The PDK used here is IHP SG13G2 with a modified .lib file: the timing, capacitance and power values were changed, while the .lef, .gds and wire RC files are unchanged. All results below are for the modified .lib, and differ from what the original PDK gives.

--- config.mk ---
export PLATFORM = ihp-sg13g2
export DESIGN_NAME = ps2_scancode_rx
export DESIGN_NICKNAME = d
export VERILOG_FILES = /design/src/rtl/ps2_pkg.sv /design/src/rtl/ps2_ev_fifo.sv /design/src/rtl/ps2_scancode_rx.sv
export SDC_FILE = /design/constraint.sdc
export NUM_CORES = 1
export LEC_CHECK = 0
export BUFFER_PORTS_ARGS = -buffer_cell sg13g2_buf_4
export CAP_MARGIN = 40
export CORE_ASPECT_RATIO = 1.2
export CORE_MARGIN = 35
export CORE_UTILIZATION = 45
export DETAILED_ROUTE_END_ITERATION = 12
export GPL_TIMING_DRIVEN = 0
export LIB_FILES = /design/modified/sg13g2_stdcell_typ_1p20V_25C.lib
export PLACE_DENSITY = 0.69
export SYNTH_ARGS = -nofsm -noshare
export SYNTH_HDL_FRONTEND = slang
export SYNTH_SLANG_ARGS = --single-unit
export TNS_END_PERCENT = 20
--- constraint.sdc ---
create_clock -name clk -period 2.7 [get_ports clk]
set_input_delay 0.405 -clock clk [delete_from_list [all_inputs] [get_ports clk]]
set_output_delay 0.405 -clock clk [all_outputs]
set_load 0.05 [all_outputs]
--- src/rtl/ps2_pkg.sv ---
// ps2_pkg: shared types and constants for the PS/2 scancode receiver.
//   ps2_ev_t    : one decoded key event {ext, rel, code}, 10 bits.
//                 The release flag is named rel because "release" is a
//                 SystemVerilog keyword.
//   ps2_state_t : frame FSM states.
//   Prefix constants and the odd-parity helper.
package ps2_pkg;

  typedef struct packed {
    logic       ext;   // E0-prefixed
    logic       rel;   // F0-prefixed (key release)
    logic [7:0] code;
  } ps2_ev_t;

  typedef enum logic [1:0] {IDLE, DATA, PARITY, STOP} ps2_state_t;

  localparam logic [7:0] PS2_PFX_EXT    = 8'hE0;
  localparam logic [7:0] PS2_PFX_REL    = 8'hF0;
  localparam logic [7:0] PS2_PFX_PAUSE  = 8'hE1;
  localparam logic [7:0] PS2_PAUSE_CODE = 8'h77;
  localparam int         PS2_PAUSE_SKIP = 7;

  // Odd parity over data + parity bit.
  function automatic logic ps2_parity_ok(input logic [7:0] d, input logic p);
    return ^{d, p};
  endfunction

endpackage

--- src/rtl/ps2_ev_fifo.sv ---
// ps2_ev_fifo: synchronous FIFO of ps2_ev_t with a valid/ready pop side.
//   clk, reset      : clock, synchronous active-high reset
//   push, push_ev   : write request and data (dropped when full with no pop)
//   out_ready       : consumer accepts the head
//   out_valid       : head holds an event
//   out_ev          : head event, forced to 0 while empty
//   overflow        : one-cycle pulse when a push was dropped
module ps2_ev_fifo
  import ps2_pkg::*;
#(
  parameter int DEPTH = 4
) (
  input  logic    clk,
  input  logic    reset,
  input  logic    push,
  input  ps2_ev_t push_ev,
  input  logic    out_ready,
  output logic    out_valid,
  output ps2_ev_t out_ev,
  output logic    overflow
);

  localparam int AW = $clog2(DEPTH);

  ps2_ev_t        mem [DEPTH];
  logic [AW-1:0]  wr_ptr, rd_ptr;
  logic [AW:0]    cnt;
  logic           full, pop, do_push;

  assign out_valid = (cnt != '0);
  assign full      = (cnt == (AW+1)'(DEPTH));
  assign pop       = out_valid && out_ready;
  // A pop frees the slot in the same cycle, so push-while-full succeeds then.
  assign do_push   = push && (!full || pop);
  assign out_ev    = out_valid ? mem[rd_ptr] : '0;

  always_ff @(posedge clk) begin
    if (reset) begin
      wr_ptr   <= '0;
      rd_ptr   <= '0;
      cnt      <= '0;
      overflow <= 1'b0;
    end else begin
      if (do_push) wr_ptr <= wr_ptr + AW'(1);
      if (pop)     rd_ptr <= rd_ptr + AW'(1);
      cnt      <= cnt + (AW+1)'(do_push) - (AW+1)'(pop);
      overflow <= push && full && !pop;
    end
  end

  // Storage needs no reset: out_ev is masked until an entry is written.
  always_ff @(posedge clk) begin
    if (do_push) mem[wr_ptr] <= push_ev;
  end

endmodule

--- src/rtl/ps2_scancode_rx.sv ---
// ps2_scancode_rx: PS/2 receiver front end.
//   Synchronises and filters ps2_clk/ps2_dat, deserialises 11-bit frames,
//   checks stop bit and odd parity, folds E0/F0/E1 prefixes into complete
//   key events and queues them in ps2_ev_fifo.
// Ports:
//   clk, reset          : clock, synchronous active-high reset
//   ps2_clk, ps2_dat    : raw asynchronous PS/2 lines
//   ev_valid/ev_ready   : event handshake, ev_code/ev_ext/ev_release = head
//   err_parity          : pulse, frame dropped on parity error
//   err_frame           : pulse, bad stop bit or inter-bit timeout
//   overflow            : pulse, event dropped because FIFO full
// Build option: define PS2_RX_TIMEOUT_EN to abort frames that stall for
//   TIMEOUT_CYC cycles between clock edges; otherwise a partial frame
//   waits indefinitely.
module ps2_scancode_rx
  import ps2_pkg::*;
#(
  parameter int FILTER_LEN  = 4,
  parameter int FIFO_DEPTH  = 4,
  parameter int TIMEOUT_CYC = 50000
) (
  input  logic       clk,
  input  logic       reset,
  input  logic       ps2_clk,
  input  logic       ps2_dat,
  output logic       ev_valid,
  input  logic       ev_ready,
  output logic [7:0] ev_code,
  output logic       ev_ext,
  output logic       ev_release,
  output logic       err_parity,
  output logic       err_frame,
  output logic       overflow
);

  if (FILTER_LEN < 2 || FILTER_LEN > 15 || FIFO_DEPTH < 2 ||
      (FIFO_DEPTH & (FIFO_DEPTH - 1)) != 0 || TIMEOUT_CYC < 1) begin : g_param_chk
    $error("ps2_scancode_rx: parameter out of range");
  end

  localparam int FW = $clog2(FILTER_LEN + 1);

  // ---------------- input conditioning ----------------
  logic [1:0]    clk_sync, dat_sync;
  logic [FW-1:0] flt_cnt;
  logic          clk_flt, strobe, dat_s;

  always_ff @(posedge clk) begin
    if (reset) begin
      clk_sync <= 2'b11;
      dat_sync <= 2'b11;
      clk_flt  <= 1'b1;
      flt_cnt  <= '0;
      strobe   <= 1'b0;
      dat_s    <= 1'b1;
    end else begin
      clk_sync <= {clk_sync[0], ps2_clk};
      dat_sync <= {dat_sync[0], ps2_dat};
      strobe   <= 1'b0;
      // flt_cnt counts consecutive samples disagreeing with clk_flt; any
      // agreeing sample restarts it, so short glitches never flip the level.
      if (clk_sync[1] == clk_flt) begin
        flt_cnt <= '0;
      end else if (flt_cnt == FW'(FILTER_LEN - 1)) begin
        flt_cnt <= '0;
        clk_flt <= clk_sync[1];
        strobe  <= clk_flt;        // only the 1->0 transition samples data
        dat_s   <= dat_sync[1];
      end else begin
        flt_cnt <= flt_cnt + FW'(1);
      end
    end
  end

  // ---------------- frame FSM ----------------
  ps2_state_t state, nstate;
  logic [7:0] shreg;
  logic [2:0] bit_cnt;
  logic       par_bit;
  logic       tmo;
  logic       frame_ok, frame_perr, frame_ferr;

  always_ff @(posedge clk) begin
    if (reset) state <= IDLE;
    else       state <= nstate;
  end

  always_comb begin
    nstate = state;
    if (tmo) begin
      nstate = IDLE;
    end else if (strobe) begin
      unique case (state)
        IDLE:    if (!dat_s) nstate = DATA;
        DATA:    if (bit_cnt == 3'd7) nstate = PARITY;
        PARITY:  nstate = STOP;
        STOP:    nstate = IDLE;
        default: nstate = IDLE;
      endcase
    end
  end

  always_comb begin
    frame_ok   = 1'b0;
    frame_perr = 1'b0;
    frame_ferr = tmo;
    if (strobe && state == STOP && !tmo) begin
      if (!dat_s)                             frame_ferr = 1'b1;
      else if (!ps2_parity_ok(shreg, par_bit)) frame_perr = 1'b1;
      else                                    frame_ok   = 1'b1;
    end
  end

  always_ff @(posedge clk) begin
    if (reset) begin
      shreg   <= '0;
      bit_cnt <= '0;
      par_bit <= 1'b0;
    end else if (strobe) begin
      case (state)
        IDLE:   bit_cnt <= '0;
        DATA: begin
          shreg   <= {dat_s, shreg[7:1]};   // LSB arrives first
          bit_cnt <= bit_cnt + 3'd1;
        end
        PARITY: par_bit <= dat_s;
        default: ;
      endcase
    end
  end

`ifdef PS2_RX_TIMEOUT_EN
  localparam int TW = $clog2(TIMEOUT_CYC + 1);
  logic [TW-1:0] tmo_cnt;

  assign tmo = (state != IDLE) && (tmo_cnt == TW'(TIMEOUT_CYC));

  always_ff @(posedge clk) begin
    if (reset || state == IDLE || strobe || tmo) tmo_cnt <= '0;
    else                                         tmo_cnt <= tmo_cnt + TW'(1);
  end
`else
  assign tmo = 1'b0;
`endif

  // ---------------- prefix folding ----------------
  logic       ext_f, rel_f;
  logic [2:0] skip;
  logic       push;
  ps2_ev_t    push_ev;

  always_comb begin
    push    = 1'b0;
    push_ev = '0;
    if (frame_ok) begin
      if (skip != '0) begin
        // Last byte of the 8-byte Pause sequence emits the synthetic event.
        if (skip == 3'd1) begin
          push    = 1'b1;
          push_ev = '{ext: 1'b1, rel: 1'b0, code: PS2_PAUSE_CODE};
        end
      end else if (shreg != PS2_PFX_EXT && shreg != PS2_PFX_REL &&
                   shreg != PS2_PFX_PAUSE) begin
        push    = 1'b1;
        push_ev = '{ext: ext_f, rel: rel_f, code: shreg};
      end
    end
  end

  always_ff @(posedge clk) begin
    if (reset || frame_perr || frame_ferr) begin
      ext_f <= 1'b0;
      rel_f <= 1'b0;
      skip  <= '0;
    end else if (frame_ok) begin
      if (skip != '0)                skip  <= skip - 3'd1;
      else if (shreg == PS2_PFX_EXT) ext_f <= 1'b1;
      else if (shreg == PS2_PFX_REL) rel_f <= 1'b1;
      else if (shreg == PS2_PFX_PAUSE) skip <= 3'(PS2_PAUSE_SKIP);
      else begin
        ext_f <= 1'b0;
        rel_f <= 1'b0;
      end
    end
  end

  always_ff @(posedge clk) begin
    if (reset) begin
      err_parity <= 1'b0;
      err_frame  <= 1'b0;
    end else begin
      err_parity <= frame_perr;
      err_frame  <= frame_ferr;
    end
  end

  // ---------------- event FIFO ----------------
  ps2_ev_t head;

  ps2_ev_fifo #(.DEPTH(FIFO_DEPTH)) u_fifo (
    .clk       (clk),
    .reset     (reset),
    .push      (push),
    .push_ev   (push_ev),
    .out_ready (ev_ready),
    .out_valid (ev_valid),
    .out_ev    (head),
    .overflow  (overflow)
  );

  assign ev_code    = head.code;
  assign ev_ext     = head.ext;
  assign ev_release = head.rel;

endmodule
--- ihp-sg13g2_excerpts/config.mk ---
# Some lines of ihp-sg13g2/config.mk
# A value set with ?= is a default, which the design's own settings replace.
export DONT_USE_CELLS += \
sg13g2_lgcp_1 \
sg13g2_sighold \
sg13g2_slgcp_1 \
sg13g2_dfrbp_2
export MIN_ROUTING_LAYER    ?= Metal2
export MAX_ROUTING_LAYER    ?= Metal5
--- ihp-sg13g2_excerpts/tech.lef ---
# Some lines of ihp-sg13g2/lef/sg13g2_tech.lef
LAYER Metal1
  TYPE ROUTING ;
  DIRECTION HORIZONTAL ;
  PITCH 0.42 ;
  WIDTH 0.16 ;
END Metal1
LAYER Metal2
  TYPE ROUTING ;
  DIRECTION VERTICAL ;
  PITCH 0.48 ;
  WIDTH 0.20 ;
END Metal2
LAYER Metal3
  TYPE ROUTING ;
  DIRECTION HORIZONTAL ;
  PITCH 0.42 ;
  WIDTH 0.20 ;
END Metal3
LAYER Metal4
  TYPE ROUTING ;
  DIRECTION VERTICAL ;
  PITCH 0.48 ;
  WIDTH 0.20 ;
END Metal4
LAYER Metal5
  TYPE ROUTING ;
  DIRECTION HORIZONTAL ;
  PITCH 0.42 ;
  WIDTH 0.20 ;
END Metal5
# Some lines of ihp-sg13g2/lef/sg13g2_stdcell.lef
SITE CoreSite
  CLASS CORE ;
  SIZE 0.48 BY 3.78 ;
END CoreSite
--- ihp-sg13g2_excerpts/setRC.tcl ---
# Some lines of ihp-sg13g2/setRC.tcl
# kohm/um and pF/um, for estimates until the routed wires are extracted.
set_layer_rc -layer Metal2 -resistance 2.53519E-03 -capacitance 1.69121E-04
set_layer_rc -layer Metal3 -resistance 1.54329E-03 -capacitance 1.82832E-04
set_layer_rc -layer Metal4 -resistance 6.31424E-04 -capacitance 1.66454E-04
set_layer_rc -layer Metal5 -resistance 6.84051E-04 -capacitance 8.57431E-05
set_wire_rc -signal -resistance 2.07259E-03 -capacitance 1.73072E-04
set_wire_rc -clock -resistance 2.48603E-03 -capacitance 1.44812E-04
--- ihp-sg13g2_excerpts/modified/cells.lib ---
/* modified .lib: these are not the original PDK's values */
/* An excerpt, not the whole library; the values are the modified ones that the flow read. It holds,
   for a selection of cell families, the type with the most instances after synthesis (run 1). Some
   cells of the worst setup path after synthesis (run 1) are included. Some of that path's arcs have
   their delay table, with only the index points near the path's slews and loads. Where several
   tables fit an arc's edges, the slowest sets its delay; tables that set no delay on this path are
   left out. Further tables are examples, with their first few index points only. Other cells,
   attributes and tables are omitted. */
/* /design/modified/sg13g2_stdcell_typ_1p20V_25C.lib (modified) */
library (sg13g2_stdcell_typ_1p20V_25C) {
  delay_model : table_lookup;
  capacitive_load_unit (1,pf);
  leakage_power_unit : "1pW";
  time_unit : "1ns";
  voltage_unit : "1V";
  input_threshold_pct_fall : 50;
  input_threshold_pct_rise : 50;
  nom_voltage : 1.2;
  output_threshold_pct_fall : 50;
  output_threshold_pct_rise : 50;
  slew_lower_threshold_pct_fall : 20;
  slew_lower_threshold_pct_rise : 20;
  slew_upper_threshold_pct_fall : 80;
  slew_upper_threshold_pct_rise : 80;
  power_lut_template (POWER_7x7ds1) {
    variable_1 : input_transition_time;
    variable_2 : total_output_net_capacitance;
  }
  lu_table_template (TIMING_DELAY_7x7ds1) {
    variable_1 : input_net_transition;
    variable_2 : total_output_net_capacitance;
  }
  power_lut_template (passive_POWER_7x1ds1) {
    variable_1 : input_transition_time;
  }
  cell (sg13g2_a21oi_1) {
    area : 9.072;
    cell_leakage_power : 215.217;
    pin (Y) {
      direction : "output";
      function : "!((A1*A2)+B1)";
      timing () {
        related_pin : "A1";
        timing_sense : negative_unate;
        timing_type : combinational;
        cell_rise (TIMING_DELAY_7x7ds1) {
          index_1 ("0.0186, 0.0966");
          index_2 ("0.001, 0.0234, 0.039");
          values ( \
            "0.0501939, 0.191212, 0.287548", \
            "0.0777331, 0.225943, 0.322732" \
          );
        }
      }
    }
    pin (A1) {
      direction : "input";
      capacitance : 0.00322489;
      rise_capacitance : 0.00319493;
      fall_capacitance : 0.00325485;
    }
    pin (A2) {
      direction : "input";
      capacitance : 0.00326295;
      rise_capacitance : 0.00331253;
      fall_capacitance : 0.00321338;
    }
    pin (B1) {
      direction : "input";
      capacitance : 0.00307977;
      rise_capacitance : 0.00315522;
      fall_capacitance : 0.00300434;
    }
  }
  cell (sg13g2_and2_1) {
    area : 9.072;
    cell_leakage_power : 207.791;
    pin (X) {
      direction : "output";
      function : "(A*B)";
      timing () {
        related_pin : "A";
        timing_sense : positive_unate;
        timing_type : combinational;
        cell_rise (TIMING_DELAY_7x7ds1) {
          index_1 ("0.0186, 0.0966, 0.174");
          index_2 ("0.001, 0.0234");
          values ( \
            "0.0822089, 0.167502", \
            "0.122124, 0.208624", \
            "0.148318, 0.235842" \
          );
        }
      }
    }
    pin (A) {
      direction : "input";
      capacitance : 0.00241543;
      rise_capacitance : 0.00241715;
      fall_capacitance : 0.0024137;
    }
    pin (B) {
      direction : "input";
      capacitance : 0.00240931;
      rise_capacitance : 0.00246002;
      fall_capacitance : 0.0023586;
    }
  }
  cell (sg13g2_buf_1) {
    area : 7.2576;
    cell_leakage_power : 108.111;
    pin (X) {
      direction : "output";
      function : "A";
    }
    pin (A) {
      direction : "input";
      capacitance : 0.00194652;
      rise_capacitance : 0.00197175;
      fall_capacitance : 0.00192128;
    }
  }
  cell (sg13g2_buf_8) {
    area : 23.5872;
    pin (X) {
      direction : "output";
      function : "A";
      timing () {
        related_pin : "A";
        timing_sense : positive_unate;
        timing_type : combinational;
        cell_fall (TIMING_DELAY_7x7ds1) {
          index_1 ("0.0186, 0.0966");
          index_2 ("0.001, 0.1872");
          values ( \
            "0.0724969, 0.147872", \
            "0.115228, 0.191994" \
          );
        }
      }
    }
    pin (A) {
      direction : "input";
      capacitance : 0.00736657;
      rise_capacitance : 0.00748961;
      fall_capacitance : 0.00724354;
    }
  }
  cell (sg13g2_dfrbpq_1) {
    area : 48.9888;
    cell_leakage_power : 566.673;
    pin (Q) {
      direction : "output";
      function : "IQ";
      timing () {
        related_pin : "CLK";
        timing_sense : non_unate;
        timing_type : rising_edge;
        cell_rise (TIMING_DELAY_7x7ds1) {
          index_1 ("0.0186, 0.0966, 0.174");
          index_2 ("0.001, 0.0234");
          values ( \
            "0.231342, 0.327903", \
            "0.286947, 0.384359", \
            "0.324937, 0.42217" \
          );
        }
      }
    }
    pin (CLK) {
      direction : "input";
      capacitance : 0.00207726;
      rise_capacitance : 0.00222701;
      fall_capacitance : 0.00190255;
      internal_power () {
        rise_power (passive_POWER_7x1ds1) {
          index_1 ("0.0186, 0.0966");
          values ( \
            "0.0122619, 0.0118332" \
          );
        }
      }
    }
    pin (D) {
      direction : "input";
      capacitance : 0.00106471;
      rise_capacitance : 0.00105715;
      fall_capacitance : 0.00107229;
    }
    pin (RESET_B) {
      direction : "input";
      capacitance : 0.00381499;
      rise_capacitance : 0.00382244;
      fall_capacitance : 0.00380879;
    }
    ff (IQ,IQN) {
      clear : "RESET_B'";
      clocked_on : "CLK";
      next_state : "D";
    }
  }
  cell (sg13g2_inv_1) {
    area : 5.4432;
    cell_leakage_power : 84.4243;
    pin (Y) {
      direction : "output";
      function : "!(A)";
      timing () {
        related_pin : "A";
        timing_sense : negative_unate;
        timing_type : combinational;
        cell_rise (TIMING_DELAY_7x7ds1) {
          index_1 ("0.0186, 0.0966, 0.174");
          index_2 ("0.001, 0.0234");
          values ( \
            "0.0392786, 0.162153", \
            "0.0760818, 0.243294", \
            "0.0944673, 0.307567" \
          );
        }
      }
    }
    pin (A) {
      direction : "input";
      capacitance : 0.00252336;
      rise_capacitance : 0.0025689;
      fall_capacitance : 0.00247782;
    }
  }
  cell (sg13g2_mux2_1) {
    area : 18.144;
    cell_leakage_power : 305.46;
    pin (X) {
      direction : "output";
      function : "(!S*A0)+(S*A1)";
      internal_power () {
        related_pin : "S";
        rise_power (POWER_7x7ds1) {
          index_1 ("0.0186, 0.0966");
          index_2 ("0.001, 0.0234");
          values ( \
            "0.00853216, 0.00888993", \
            "0.0084463, 0.00878593" \
          );
        }
      }
    }
    pin (A0) {
      direction : "input";
      capacitance : 0.00300299;
      rise_capacitance : 0.00304885;
      fall_capacitance : 0.00295713;
    }
    pin (A1) {
      direction : "input";
      capacitance : 0.00311538;
      rise_capacitance : 0.00316105;
      fall_capacitance : 0.00306971;
    }
    pin (S) {
      direction : "input";
      capacitance : 0.00545433;
      rise_capacitance : 0.00550432;
      fall_capacitance : 0.00540435;
    }
  }
  cell (sg13g2_mux2_2) {
    area : 19.9584;
    pin (X) {
      direction : "output";
      function : "(!S*A0)+(S*A1)";
      timing () {
        related_pin : "A0";
        timing_sense : positive_unate;
        timing_type : combinational;
        cell_rise (TIMING_DELAY_7x7ds1) {
          index_1 ("0.174, 0.3294, 0.6408");
          index_2 ("0.001, 0.0468, 0.078");
          values ( \
            "0.221737, 0.335908, 0.399007", \
            "0.278834, 0.398481, 0.461847", \
            "0.35886, 0.489439, 0.552094" \
          );
        }
      }
    }
    pin (A0) {
      direction : "input";
      capacitance : 0.00299385;
      rise_capacitance : 0.00303647;
      fall_capacitance : 0.00295121;
    }
    pin (A1) {
      direction : "input";
      capacitance : 0.00310529;
      rise_capacitance : 0.00314807;
      fall_capacitance : 0.00306251;
    }
    pin (S) {
      direction : "input";
      capacitance : 0.00544555;
      rise_capacitance : 0.00549569;
      fall_capacitance : 0.00539541;
    }
  }
  cell (sg13g2_nand2_1) {
    area : 7.2576;
    cell_leakage_power : 107.244;
    pin (Y) {
      direction : "output";
      function : "!(A*B)";
      timing () {
        related_pin : "A";
        timing_sense : negative_unate;
        timing_type : combinational;
        cell_rise (TIMING_DELAY_7x7ds1) {
          index_1 ("0.0186, 0.0966, 0.174");
          index_2 ("0.001, 0.0234");
          values ( \
            "0.0297606, 0.113787", \
            "0.0572543, 0.169662", \
            "0.0709749, 0.213933" \
          );
        }
      }
      internal_power () {
        related_pin : "B";
        rise_power (POWER_7x7ds1) {
          index_1 ("0.0186, 0.0966");
          index_2 ("0.001, 0.0234, 0.039");
          values ( \
            "0.00180306, 0.00193944, 0.00191662", \
            "0.00166205, 0.00181361, 0.00181841" \
          );
        }
      }
    }
    pin (A) {
      direction : "input";
      capacitance : 0.00282821;
      rise_capacitance : 0.00286909;
      fall_capacitance : 0.00278734;
    }
    pin (B) {
      direction : "input";
      capacitance : 0.00291856;
      rise_capacitance : 0.00303411;
      fall_capacitance : 0.002803;
    }
  }
  cell (sg13g2_nor2_1) {
    area : 7.2576;
    cell_leakage_power : 114.434;
    pin (Y) {
      direction : "output";
      function : "!(A+B)";
    }
    pin (A) {
      direction : "input";
      capacitance : 0.00294946;
      rise_capacitance : 0.00292181;
      fall_capacitance : 0.0029771;
    }
    pin (B) {
      direction : "input";
      capacitance : 0.00283149;
      rise_capacitance : 0.00290299;
      fall_capacitance : 0.00275998;
    }
  }
  cell (sg13g2_nor3_2) {
    area : 16.3296;
    pin (Y) {
      direction : "output";
      function : "!(A+B+C)";
      timing () {
        related_pin : "B";
        timing_sense : negative_unate;
        timing_type : combinational;
        cell_rise (TIMING_DELAY_7x7ds1) {
          index_1 ("0.0186, 0.0966, 0.174");
          index_2 ("0.001, 0.0468");
          values ( \
            "0.110633, 0.460665", \
            "0.152607, 0.510414", \
            "0.177507, 0.555194" \
          );
        }
      }
    }
    pin (A) {
      direction : "input";
      capacitance : 0.0055869;
      rise_capacitance : 0.00552309;
      fall_capacitance : 0.00565071;
    }
    pin (B) {
      direction : "input";
      capacitance : 0.00557925;
      rise_capacitance : 0.00557765;
      fall_capacitance : 0.00558084;
    }
    pin (C) {
      direction : "input";
      capacitance : 0.00540469;
      rise_capacitance : 0.00557086;
      fall_capacitance : 0.00523852;
    }
  }
  cell (sg13g2_o21ai_1) {
    area : 9.072;
    cell_leakage_power : 160.833;
    pin (Y) {
      direction : "output";
      function : "!((A1+A2)*B1)";
      timing () {
        related_pin : "A1";
        timing_sense : negative_unate;
        timing_type : combinational;
        cell_rise (TIMING_DELAY_7x7ds1) {
          index_1 ("0.0186, 0.0966");
          index_2 ("0.001, 0.0234, 0.039");
          values ( \
            "0.121652, 0.407001, 0.602391", \
            "0.173534, 0.465978, 0.661883" \
          );
        }
      }
    }
    pin (A1) {
      direction : "input";
      capacitance : 0.00310183;
      rise_capacitance : 0.00318705;
      fall_capacitance : 0.00301661;
    }
    pin (A2) {
      direction : "input";
      capacitance : 0.00307335;
      rise_capacitance : 0.00324534;
      fall_capacitance : 0.00290137;
    }
    pin (B1) {
      direction : "input";
      capacitance : 0.00295286;
      rise_capacitance : 0.00303565;
      fall_capacitance : 0.00287007;
    }
  }
  cell (sg13g2_or2_1) {
    area : 9.072;
    cell_leakage_power : 121.789;
    pin (X) {
      direction : "output";
      function : "(A+B)";
      timing () {
        related_pin : "A";
        timing_sense : positive_unate;
        timing_type : combinational;
        cell_fall (TIMING_DELAY_7x7ds1) {
          index_1 ("0.174, 0.3294, 0.6408");
          index_2 ("0.001, 0.0234");
          values ( \
            "0.240986, 0.354474", \
            "0.291246, 0.410509", \
            "0.360489, 0.491805" \
          );
        }
      }
    }
    pin (A) {
      direction : "input";
      capacitance : 0.0017775;
      rise_capacitance : 0.0017707;
      fall_capacitance : 0.0017843;
    }
    pin (B) {
      direction : "input";
      capacitance : 0.00165393;
      rise_capacitance : 0.00169125;
      fall_capacitance : 0.00161659;
    }
  }
  cell (sg13g2_tiehi) {
    area : 7.2576;
    cell_leakage_power : 57.4854;
    pin (L_HI) {
      direction : "output";
      function : "1";
    }
  }
  cell (sg13g2_xnor2_1) {
    area : 14.5152;
    cell_leakage_power : 276.569;
    pin (Y) {
      direction : "output";
      function : "!(A^B)";
      timing () {
        related_pin : "B";
        timing_sense : positive_unate;
        timing_type : combinational;
        when : "A";
        cell_rise (TIMING_DELAY_7x7ds1) {
          index_1 ("0.0966, 0.174, 0.3294");
          index_2 ("0.001, 0.0234, 0.039");
          values ( \
            "0.190629, 0.320458, 0.402549", \
            "0.23119, 0.362718, 0.445202", \
            "0.288483, 0.424754, 0.506842" \
          );
        }
      }
      timing () {
        related_pin : "B";
        timing_sense : non_unate;
        timing_type : combinational;
        cell_rise (TIMING_DELAY_7x7ds1) {
          index_1 ("0.0966, 0.174, 0.3294");
          index_2 ("0.001, 0.0234, 0.039");
          values ( \
            "0.143334, 0.410824, 0.582418", \
            "0.177055, 0.475944, 0.64938", \
            "0.222695, 0.589946, 0.779391" \
          );
        }
      }
    }
    pin (A) {
      direction : "input";
      capacitance : 0.00539692;
      rise_capacitance : 0.00542878;
      fall_capacitance : 0.00536506;
    }
    pin (B) {
      direction : "input";
      capacitance : 0.00488478;
      rise_capacitance : 0.00490523;
      fall_capacitance : 0.00486433;
    }
  }
}
(results with the modified .lib)
The excerpt's cells in the synthesized netlist (run 1)

Cells by type:

| cell type                     | number | area (sq um) |
|---|---|---|
| dfrbpq_1                      | 81     | 3,968.1 |
| mux2_1                        | 34     | 616.9 |
| nand2_1                       | 31     | 225.0 |
| a21oi_1                       | 23     | 208.7 |
| nor2_1                        | 21     | 152.4 |
| xnor2_1                       | 12     | 174.2 |
| buf_1                         | 11     | 79.8 |
| or2_1                         | 10     | 90.7 |
| inv_1                         | 10     | 54.4 |
| mux2_2                        | 9      | 179.6 |
| o21ai_1                       | 7      | 63.5 |
| and2_1                        | 6      | 54.4 |
| buf_8                         | 3      | 70.8 |
| nor3_2                        | 2      | 32.7 |
| tiehi                         | 1      | 7.3 |
| types not in the excerpt (20) | 97     | 1,335.3 |
| total                         | 358    | 7,313.8 |

Cell delays on the worst setup path before layout (run 1)

No wires, ideal clock.

Path kind: flip-flop to flip-flop
Launch clock arrival: 0.0000 ns

Arcs:

| cell type | pins     | edge in and out | input transition (ns) | fanout | load (pF) | cell delay (ns) |
|---|---|---|---|---|---|---|
| dfrbpq_1  | CLK to Q | rise to rise    | 0.0000                | 7      | 0.0223    | 0.3096 |
| xnor2_1   | A to Y   | rise to rise    | 0.1463                | 1      | 0.0049    | 0.2464 |
| xnor2_1   | B to Y   | rise to rise    | 0.1600                | 1      | 0.0049    | 0.2467 |
| xnor2_1   | B to Y   | rise to rise    | 0.1764                | 6      | 0.0272    | 0.5197 |
| xor2_1    | B to X   | rise to fall    | 0.4953                | 4      | 0.0106    | 0.4017 |
| or2_1     | A to X   | fall to fall    | 0.3024                | 1      | 0.0072    | 0.3155 |
| buf_8     | A to X   | fall to fall    | 0.0780                | 9      | 0.0350    | 0.1190 |
| nor3_2    | B to Y   | fall to rise    | 0.0350                | 4      | 0.0122    | 0.2052 |
| mux2_2    | A0 to X  | rise to rise    | 0.2031                | 1      | 0.0011    | 0.2326 |

Arrival time: 2.5963 ns
Data required time: 2.5186 ns
Slack: -0.0777 ns

(results with the modified .lib)
==> results of run 1 <==
==> flip-flops by register name (all words and copies together) (netlist names), named ones only <==
register         cells
u_fifo.mem          40
shreg                8
bit_cnt              3
flt_cnt              3
skip                 3
u_fifo.cnt           3
clk_sync             2
dat_sync             2
state                2
u_fifo.rd_ptr        2
u_fifo.wr_ptr        2
clk_flt              1
dat_s                1
err_frame            1
err_parity           1
ext_f                1
par_bit              1
rel_f                1
strobe               1
u_fifo.overflow      1
==> logic make-up after synthesis <==
logic type	count (synthesis)	share of synthesized area, %
buffers and inverters	30	3.92
other	1	0.0992
flip-flops	81	54.3
AND/OR/NAND/NOR	137	17.1
multiplexers	53	16.1
AO/OA/AOI/OAI	42	5.78
XOR/XNOR	14	2.78
==> per-layer routing <==
metal   part of all wire, %  wire length (um)
Metal2                   57              6860
Metal4                  2.2               265
Metal5                    0                 0
Metal3                   40              4850
==> stage by stage <==
step	hold WS, ns	setup WS, ns	cells	utilization (%)
2_1_floorplan	0.381	-0.0231	438	-
3_3_place_gp	0.396	-0.421	454	51.5
3_5_place_dp	0.409	-0.792	470	52.2
4_1_cts	0.273	0.00391	519	56.6
5_1_grt	0.259	-0.0653	534	58.2
6_report	0.293	0.122	534	58.2
==> worst max-delay path, stage by stage (launching register included) <==
cell and delay [ns]:
dfrbpq_2 0.31, xnor2_1 0.22, xnor2_1 0.27, xnor2_1 0.27, buf_2 0.17, mux2_2 0.29, a22oi_1 0.17, buf_1 0.15
nand3_1 0.11, buf_4 0.14, buf_16 0.10, mux2_2 0.20
==> worst min-delay path by stage <==
stage	startpoint	to	slack, ns
2_1_floorplan	flt_cnt[2]	flt_cnt[2]	0.38
3_3_place_gp	flt_cnt[2]	flt_cnt[2]	0.40
3_5_place_dp	rel_f	rel_f	0.41
4_1_cts	ps2_dat	dat_sync[0]	0.27
5_1_grt	ps2_clk	clk_sync[0]	0.26
6_report	ps2_dat	dat_sync[0]	0.29
==> cell usage in the layout (no fill, tap or decap), types with 2 or more instances in the layout <==
master / netlist / final
a21o_1: 9 / 9
buf_1: 11 / 50
buf_2: 1 / 21
nor4_1: 3 / 3
buf_4: 5 / 23
mux4_1: 10 / 10
or2_1: 10 / 10
buf_8: 3 / 18
nand3b_1: 7 / 7
nor3_1: 14 / 10
mux2_2: 9 / 9
a21oi_1: 23 / 23
o21ai_1: 7 / 7
and3_1: 3 / 3
or3_1: 2 / 2
inv_1: 10 / 10
nor2b_1: 13 / 13
and2_1: 6 / 6
tiehi: 1 / 81
mux2_1: 34 / 34
nand4_1: 7 / 7
buf_16: 0 / 4
nor2_1: 21 / 21
xor2_1: 2 / 2
or4_2: 2 / 2
dfrbpq_1: 81 / 73
nand3_1: 11 / 11
dfrbpq_2: 0 / 8
nand2b_1: 2 / 2
a22oi_1: 2 / 2
nand2_1: 31 / 30
nor3_2: 2 / 6
xnor2_1: 12 / 12
==> power breakdown <==
| part | total [mW] | switching (mW) | internal, mW |
|---|---|---|---|
| registers | 1.79 | 0.000732 | 1.79 |
| clock network | 0.947 | 0.284 | 0.662 |
| logic | 0.0268 | 0.0204 | 0.00633 |
| total | 2.77 | 0.305 | 2.46 |
==> repair_timing <==
action / CTS / global route
setup buffers: 17 / 19
endpoints found under the setup margin: 49 / 45
resized for setup: 9 / 20
hold endpoints to repair: 0 / 0
pin swaps: 8 / 9
==> area by class of cell <==
type / instances / share of cell area, %
inverter: 10 / 0.591
sequential: 81 / 43.3
clock buffer: 32 / 5.74
multi-input combinational: 246 / 33.5
tie: 81 / 6.39
timing repair buffer: 66 / 8.46
buffer: 18 / 2.03
==> flow_summary.yaml, run 1 <==
status:
  status: "finished, violations left"
  violations: "max-fanout violations"
sta:
  max_slew.worst_pin.slew_ns: 0.532
  fmax_mhz: 388
  period_needed_ns: 2.58
  drv_fanout: 1
  fin_skew_ns: 0.00427
  max_slew_margin_pct: 78.8
  slew_viol_final: 0
  hold_viol_final: 0
  fin_crit_sh_pct: 95.5
  setup_viol: 0
  rsz0062_at_grt: "yes"
  finalSetupTns_ns: 0
route:
  drtPass1Iterations: 4
  wl_um: 12000
  first_iter_violations: 103
  ant_nets: 0
  drc: 0
  viasPerCell: 5.37
  via_count: 2865
  wl_per_cell_um: 22.4
logic_synthesis:
  yosysSeqAreaShare_pct: 54.3
  yosysTopAreaCell: "dfrbpq_1"
  yosysMostFrequentCell: "dfrbpq_1"
  netlist_top_cells_area: "dfrbpq_1, mux2_1, mux4_1"
  syn_avg_cell_area_um2: 20.4
  yosysTopAreaCellShare_pct: 54.3
  synth_common_cells: "dfrbpq_1, mux2_1, nand2_1"
  synth_area_um2: 7310
  synth_ff_type: "dfrbpq_1"
  synth_cells: 358
  yosysWarnings: 1
  synth_seq_cells: 81
  ys_types: 35
worst_setup_path:
  rrSetupSlack_ns: 0.12
  required_ns: 2.89
  arrival_ns: 2.77
  path_class: "flop to flop"
  rr_startpoint: "shreg[6]"
  end_kind: "flop"
  critPathCapture: "u_fifo.mem[3][1]"
  critPathLaunchType: "flop"
  r2r_cells: 11
  reg2reg_to: "u_fifo.mem[3][1]"
  startpoint: "shreg[6]"
  path_max_fanout: 8
placement:
  dp_hpwl_um: 8740
  placed_area_um2: 8260
  gp_congestion: 0.482
  io_buffers: 16
clocking:
  root_buffer: "buf_4"
  clkTransAtPathRegs_ns: 0.04
  clock_sinks: 81
  insertion_delay_ns: 0.37
  hold_buffers: 0
  clock_path_buffers: 2
  tritoncts: "built"
  cts_max_level: 4
  numCtsBuffers: 17
die:
  io_pins: 19
  fp.dieW_um: 186
  die_y_um: 210
  rows: 36
  coreArea_um2: 15800
  initial_core_util_pct: 46.3
  die_area_um2: 39100
  nWellTaps: 0
worst_hold_path:
  hp-class: "input port to flop"
  worstHoldPathCells: 2
cells_and_area:
  multi_input_area_um2: 3080
  syn_to_final_growth_pct: 25.8
  n_fill_cell: 843
  drive_gt1_share_pct: 17.8
  insertedDiodeCount: 0
  fin_nets: 526
  seq_area_um2: 3980
  design_area_um2: 9200
grt:
  grt_pass1_wl_um: 19200
  use_metal4_pct: 0
  use_metal3_pct: 6.25
  grt-ovfl-total: 0
  grt_usage_pct: 4.22
  first_global_vias: 3008
  grt_busiest_layer: "Metal2"
  use_metal2_pct: 11.1
  antenna_found_initial: 0
  grt_max_degree: 17
pwr:
  power_mw: 2.77
  power.leakage_nw: 476
  ir_drop_mv: 3.82
  power_density_nw_per_um2: 301
run:
  maxCapViolCount: 0
Note: power is estimated with default switching activity, not from simulation.
==> run 2: changes to the inputs <==
==> constraint.sdc (replaced) <==
create_clock -name clk -period 2.7 [get_ports clk]
set_input_delay 0.135 -clock clk [delete_from_list [all_inputs] [get_ports clk]]
set_output_delay 0.135 -clock clk [all_outputs]
set_load 0.05 [all_outputs]
(results with the modified .lib)
==> flow_summary.yaml, run 2 (synthesized netlist as in run 1, its figures left out) <==
status:
  status: "finished, violations left"
  violations: "max-fanout violations"
cells_and_area:
  insertedDiodeCount: 0
  syn_to_final_growth_pct: 26.0
  fin_util_pct: 58.3
  drive_gt1_share_pct: 17.8
  reg.largest.list: "u_fifo.mem x40, shreg x8"
  final_cell_mix: "tiehi, dfrbpq_1, buf_1, mux2_1, nand2_1"
  top_register: "u_fifo.mem"
  fin_nets: 527
  largest_reg_flops: 40
  layout_commonest_cell: "tiehi"
worst_setup_path:
  path_class: "flop to flop"
  crit_chain: "xnor2_1 > xnor2_1 > xnor2_1 > buf_2 > mux2_2 > a22oi_1 > buf_1 > nand3_1 > buf_4 > buf_16 > mux2_2"
  required_ns: 2.89
  path_max_fanout: 8
  cpPeakStageDelay_ns: 0.31
  end_kind: "flop"
  slowest_stage: "dfrbpq_2"
  crit_top_cell: "xnor2_1"
  arrival_ns: 2.77
  critPathLaunchType: "flop"
sta:
  period_needed_ns: 2.58
  whs_ns: 0.0225
  fin_skew_ns: 0.00426
  fmax_mhz: 388
  max_slew.worst_pin.slew_ns: 0.533
  drv_fanout: 1
  slew_viol_final: 0
  fin_crit_sh_pct: 95.5
  setup_ws_ns: 0.121
  max_slew_margin_pct: 78.7
  finalSetupTns_ns: 0
  setup_viol: 0
  hold_viol_final: 0
  rsz0062_at_grt: "yes"
pwr:
  ir_drop_mv: 3.82
  power.leakage_nw: 476
  power_frac_clock_pct: 34.2
  intPower_mw: 2.46
  power_mw: 2.77
  combPwrFrac_pct: 1.0
  power_density_nw_per_um2: 300
  power_frac_seq_pct: 64.8
  sw_frac_of_total_pct: 11.0
  switching_power_mw: 0.305
die:
  io_pins: 19
  fp.dieW_um: 186
  die_area_um2: 39100
  rows: 36
  nWellTaps: 0
  initial_core_util_pct: 46.3
  coreArea_um2: 15800
  die_y_um: 210
grt:
  grt_max_degree: 17
  first_global_vias: 3008
  grt_usage_pct: 4.22
  antenna_found_initial: 0
  grt_pass1_wl_um: 19200
  grt-ovfl-total: 0
route:
  via_count: 2881
  ant_nets: 0
  first_iter_violations: 106
  wl_per_cell_um: 22.4
  drc: 0
  viasPerCell: 5.39
  drtPass1Iterations: 4
  wl_um: 12000
run:
  maxCapViolCount: 0
placement:
  dp_worst_setup_slack_ns: -0.792
  io_buffers: 16
  dp_hpwl_um: 8740
  gp_congestion: 0.482
clocking:
  clock_path_buffers: 2
  insertion_delay_ns: 0.37
  clock_sinks: 81
  clkTransAtPathRegs_ns: 0.04
  numCtsBuffers: 17
  tritoncts: "built"
  cts_max_level: 4
  root_buffer: "buf_4"
worst_hold_path:
  hp-class: "input port to flop"
[run 2: cell count changes in the layout (fill, tap and decap cells not counted), sizes merged]
cell,change
dlygate4sd3,+1
[run 2: power by group through the flow]
stage / Sequential (mW) / Clock, mW / Combinational (mW)
CTS: 1.79 / 0.967 / 0.0245
floorplan: 1.81 / 0 / 0.0173
global placement: 1.81 / 0 / 0.0226
global route: 1.79 / 1.02 / 0.0328
finish: 1.79 / 0.947 / 0.0278
detailed placement: 1.81 / 0 / 0.0245
[run 2: final timing paths]
path | startpoint | to | slack, ns | cells past startpoint
worst min register to register | rel_f | rel_f | 0.42 | 2
worst min-delay path | ps2_dat | dat_sync[0] | 0.02 | 2
worst max-delay path | shreg[6] | u_fifo.mem[3][1] | 0.12 | 11
worst max register to register | shreg[6] | u_fifo.mem[3][1] | 0.12 | 11
[run 2: repair_timing]
item,CTS,global route
hold buffers,0,1
setup buffers,17,19
gates resized for setup,9,20
pin swaps,8,9
endpoints found under the setup margin,49,45
endpoints found under the hold margin,0,1
gates cloned,0,0
[run 2: routing by layer]
layer / routed length [um] / global-route usage, % / up-vias
Metal2: 6890 / 11.1 / 1247
Metal4: 236 / 0 / 0
Metal5: 0 / 0 / -
Metal3: 4850 / 6.25 / 47
Metal1: - / - / 1587
[run 2: through the flow]
step,cell area (um^2),std cells
2_1_floorplan,7910,438
3_3_place_gp,8140,454
3_5_place_dp,8260,470
4_1_cts,8940,519
5_1_grt,9220,535
6_report,9220,535
[run 2: area by class of cell]
type | count | area, um^2
multi-input combinational | 246 | 3080
clock buffer | 32 | 528
timing repair buffer | 67 | 795
fill | 843 | 6590
buffer | 18 | 187
tie | 81 | 588
inverter | 10 | 54.4
sequential | 81 | 3980
[run 2: worst max-delay path: cells and delay by family (launching register included)]
kind	cells	cell delay (ns)
mux	2	0.49
simple gates	1	0.11
buf+inv	4	0.56
flops	1	0.31
compound gates	1	0.17
xor+xnor	3	0.76
==> run 3: changes to the inputs <==
--- a/config.mk
+++ b/config.mk
@@ -7,13 +7,15 @@
 export LEC_CHECK = 0
 export BUFFER_PORTS_ARGS = -buffer_cell sg13g2_buf_4
 export CAP_MARGIN = 40
+export CELL_PAD_IN_SITES_DETAIL_PLACEMENT = 1
+export CELL_PAD_IN_SITES_GLOBAL_PLACEMENT = 1
 export CORE_ASPECT_RATIO = 1.2
 export CORE_MARGIN = 35
 export CORE_UTILIZATION = 45
 export DETAILED_ROUTE_END_ITERATION = 12
 export GPL_TIMING_DRIVEN = 0
 export LIB_FILES = /design/modified/sg13g2_stdcell_typ_1p20V_25C.lib
-export PLACE_DENSITY = 0.69
+export PLACE_DENSITY = 0.79
 export SYNTH_ARGS = -nofsm -noshare
 export SYNTH_HDL_FRONTEND = slang
 export SYNTH_SLANG_ARGS = --single-unit
(results with the modified .lib)
==> flow_summary.yaml, run 3 (synthesized netlist as in run 1, its figures left out) <==
status:
  status: "finished, violations left"
  violations: "max-fanout violations"
worst_hold_path:
  hp-class: "input port to flop"
clocking:
  clock_sinks: 81
  insertion_delay_ns: 0.37
  numCtsBuffers: 17
  cts_max_level: 4
  root_buffer: "buf_4"
  clock_path_buffers: 2
  clkTransAtPathRegs_ns: 0.04
  tritoncts: "built"
worst_setup_path:
  worst-path-buf-inv: 3
  critPathLaunchType: "flop"
  cpPeakStageDelay_ns: 0.30
  crit_chain: "xnor2_1 > xnor2_1 > xnor2_1 > buf_2 > xor2_1 > buf_1 > buf_1 > nor3_2 > a21o_1 > mux2_1"
  path_class: "flop to flop"
  path_max_fanout: 4
  end_kind: "flop"
  required_ns: 2.89
  slowest_stage: "dfrbpq_2"
  crit_top_cell: "xnor2_1"
  path_delay_family: "XOR/XNOR gates"
  arrival_ns: 2.78
pwr:
  power.leakage_nw: 424
  power_mw: 2.77
  ir_drop_mv: 3.87
  power_density_nw_per_um2: 301
sta:
  fmax_mhz: 386
  fin_crit_sh_pct: 96.1
  whs_ns: 0.223
  rsz0062_at_grt: "yes"
  max_slew_margin_pct: 78.8
  slew_viol_final: 0
  max_slew.worst_pin.slew_ns: 0.532
  finalSetupTns_ns: 0
  setup_viol: 0
  drv_fanout: 1
  fin_skew_ns: 0.00355
  period_needed_ns: 2.59
  setup_ws_ns: 0.106
  hold_viol_final: 0
cells_and_area:
  drive_gt1_share_pct: 17.8
  fin_nets: 525
  n_fill_cell: 1006
  final_cell_mix: "tiehi, dfrbpq_1, buf_1, mux2_1, nand2_1"
  syn_to_final_growth_pct: 25.7
  fin_cells: 533
  insertedDiodeCount: 0
  largest_reg_flops: 40
  reg.largest.list: "u_fifo.mem x40, shreg x8"
  top_register: "u_fifo.mem"
  layout_commonest_cell: "tiehi"
route:
  drtPass1Iterations: 4
  wl_metal2_um: 7730
  wl_metal3_um: 4940
  first_iter_violations: 136
  ant_nets: 0
  viasPerCell: 5.40
  wl_um: 12800
  routed.top_layer: "Metal4"
  via_count: 2879
  drc: 0
  metal4_length_um: 94
  wl_per_cell_um: 24.0
placement:
  gp_congestion: 0.482
  dp_hpwl_um: 9170
  dp_worst_setup_slack_ns: -0.731
  io_buffers: 16
  dp.cells: 470
die:
  io_pins: 19
  initial_core_util_pct: 46.3
  nWellTaps: 0
  coreArea_um2: 15800
  fp.dieW_um: 186
  die_y_um: 210
  rows: 36
  die_area_um2: 39100
grt:
  grt_usage_pct: 4.39
  first_global_vias: 3013
  antenna_found_initial: 0
  grt_pass1_wl_um: 19600
  grt-ovfl-total: 0
  grt_max_degree: 17
run:
  maxCapViolCount: 0
-- run 3: cell count changes in the layout (fill, tap and decap cells not counted), sizes merged --
cell / previous run / this run
dlygate4sd3: 1 / 2
buf: 116 / 113
-- run 3: per-layer routing --
metal	vias to the layer above	global-route usage (%)
Metal5	-	0
Metal2	1275	11.6
Metal3	8	6.43
Metal4	0	0
Metal1	1596	-
-- run 3: area by class of cell --
cell class / instances / area (um^2) / area share [%]
tie cells: 81 / 588 / 6.39
flip-flops and latches: 81 / 3980 / 43.3
clock buffers: 32 / 528 / 5.74
plain buffers: 18 / 187 / 2.03
repair buffers: 65 / 767 / 8.35
multi-input cells: 246 / 3090 / 33.6
inverters: 10 / 54.4 / 0.592
-- run 3: path summary, 6_finish.rpt --
kind | to | cells after the start | slack, ns | start
max reg2reg | u_fifo.mem[3][6] | 10 | 0.11 | shreg[5]
min reg2reg | flt_cnt[2] | 2 | 0.44 | flt_cnt[2]
min | u_fifo.cnt[1] | 4 | 0.22 | ev_ready
max | u_fifo.mem[3][6] | 10 | 0.11 | shreg[5]
-- run 3: metrics by stage --
step,instance area [um^2],utilization [%]
after floorplan,7910,-
after global placement,8140,51.5
after detailed placement,8260,52.2
after CTS,8940,56.6
after global routing,9200,58.2
final,9200,58.2
-- run 3: where the power goes --
part	internal [mW]	switching, mW
Clock	0.663	0.284
Sequential	1.79	0.000764
Combinational	0.00819	0.0218
-- run 3: worst register-to-register path, delay by kind of cell (launching register included) --
| family | cells | stage delay (ns) |
|---|---|---|
| compound gates | 1 | 0.23 |
| xor+xnor | 4 | 0.94 |
| buf+inv | 3 | 0.44 |
| flops | 1 | 0.30 |
| mux | 1 | 0.20 |
| simple gates | 1 | 0.29 |
-- run 3: timing repair --
| item | 4_1_cts | 5_1_grt |
|---|---|---|
| hold buffers | 0 | 2 |
| hold endpoints to repair | 0 | 2 |
| gates resized for setup | 7 | 21 |
| setup endpoints to repair | 49 | 44 |
| pin swaps | 10 | 13 |
| setup buffers | 18 | 16 |
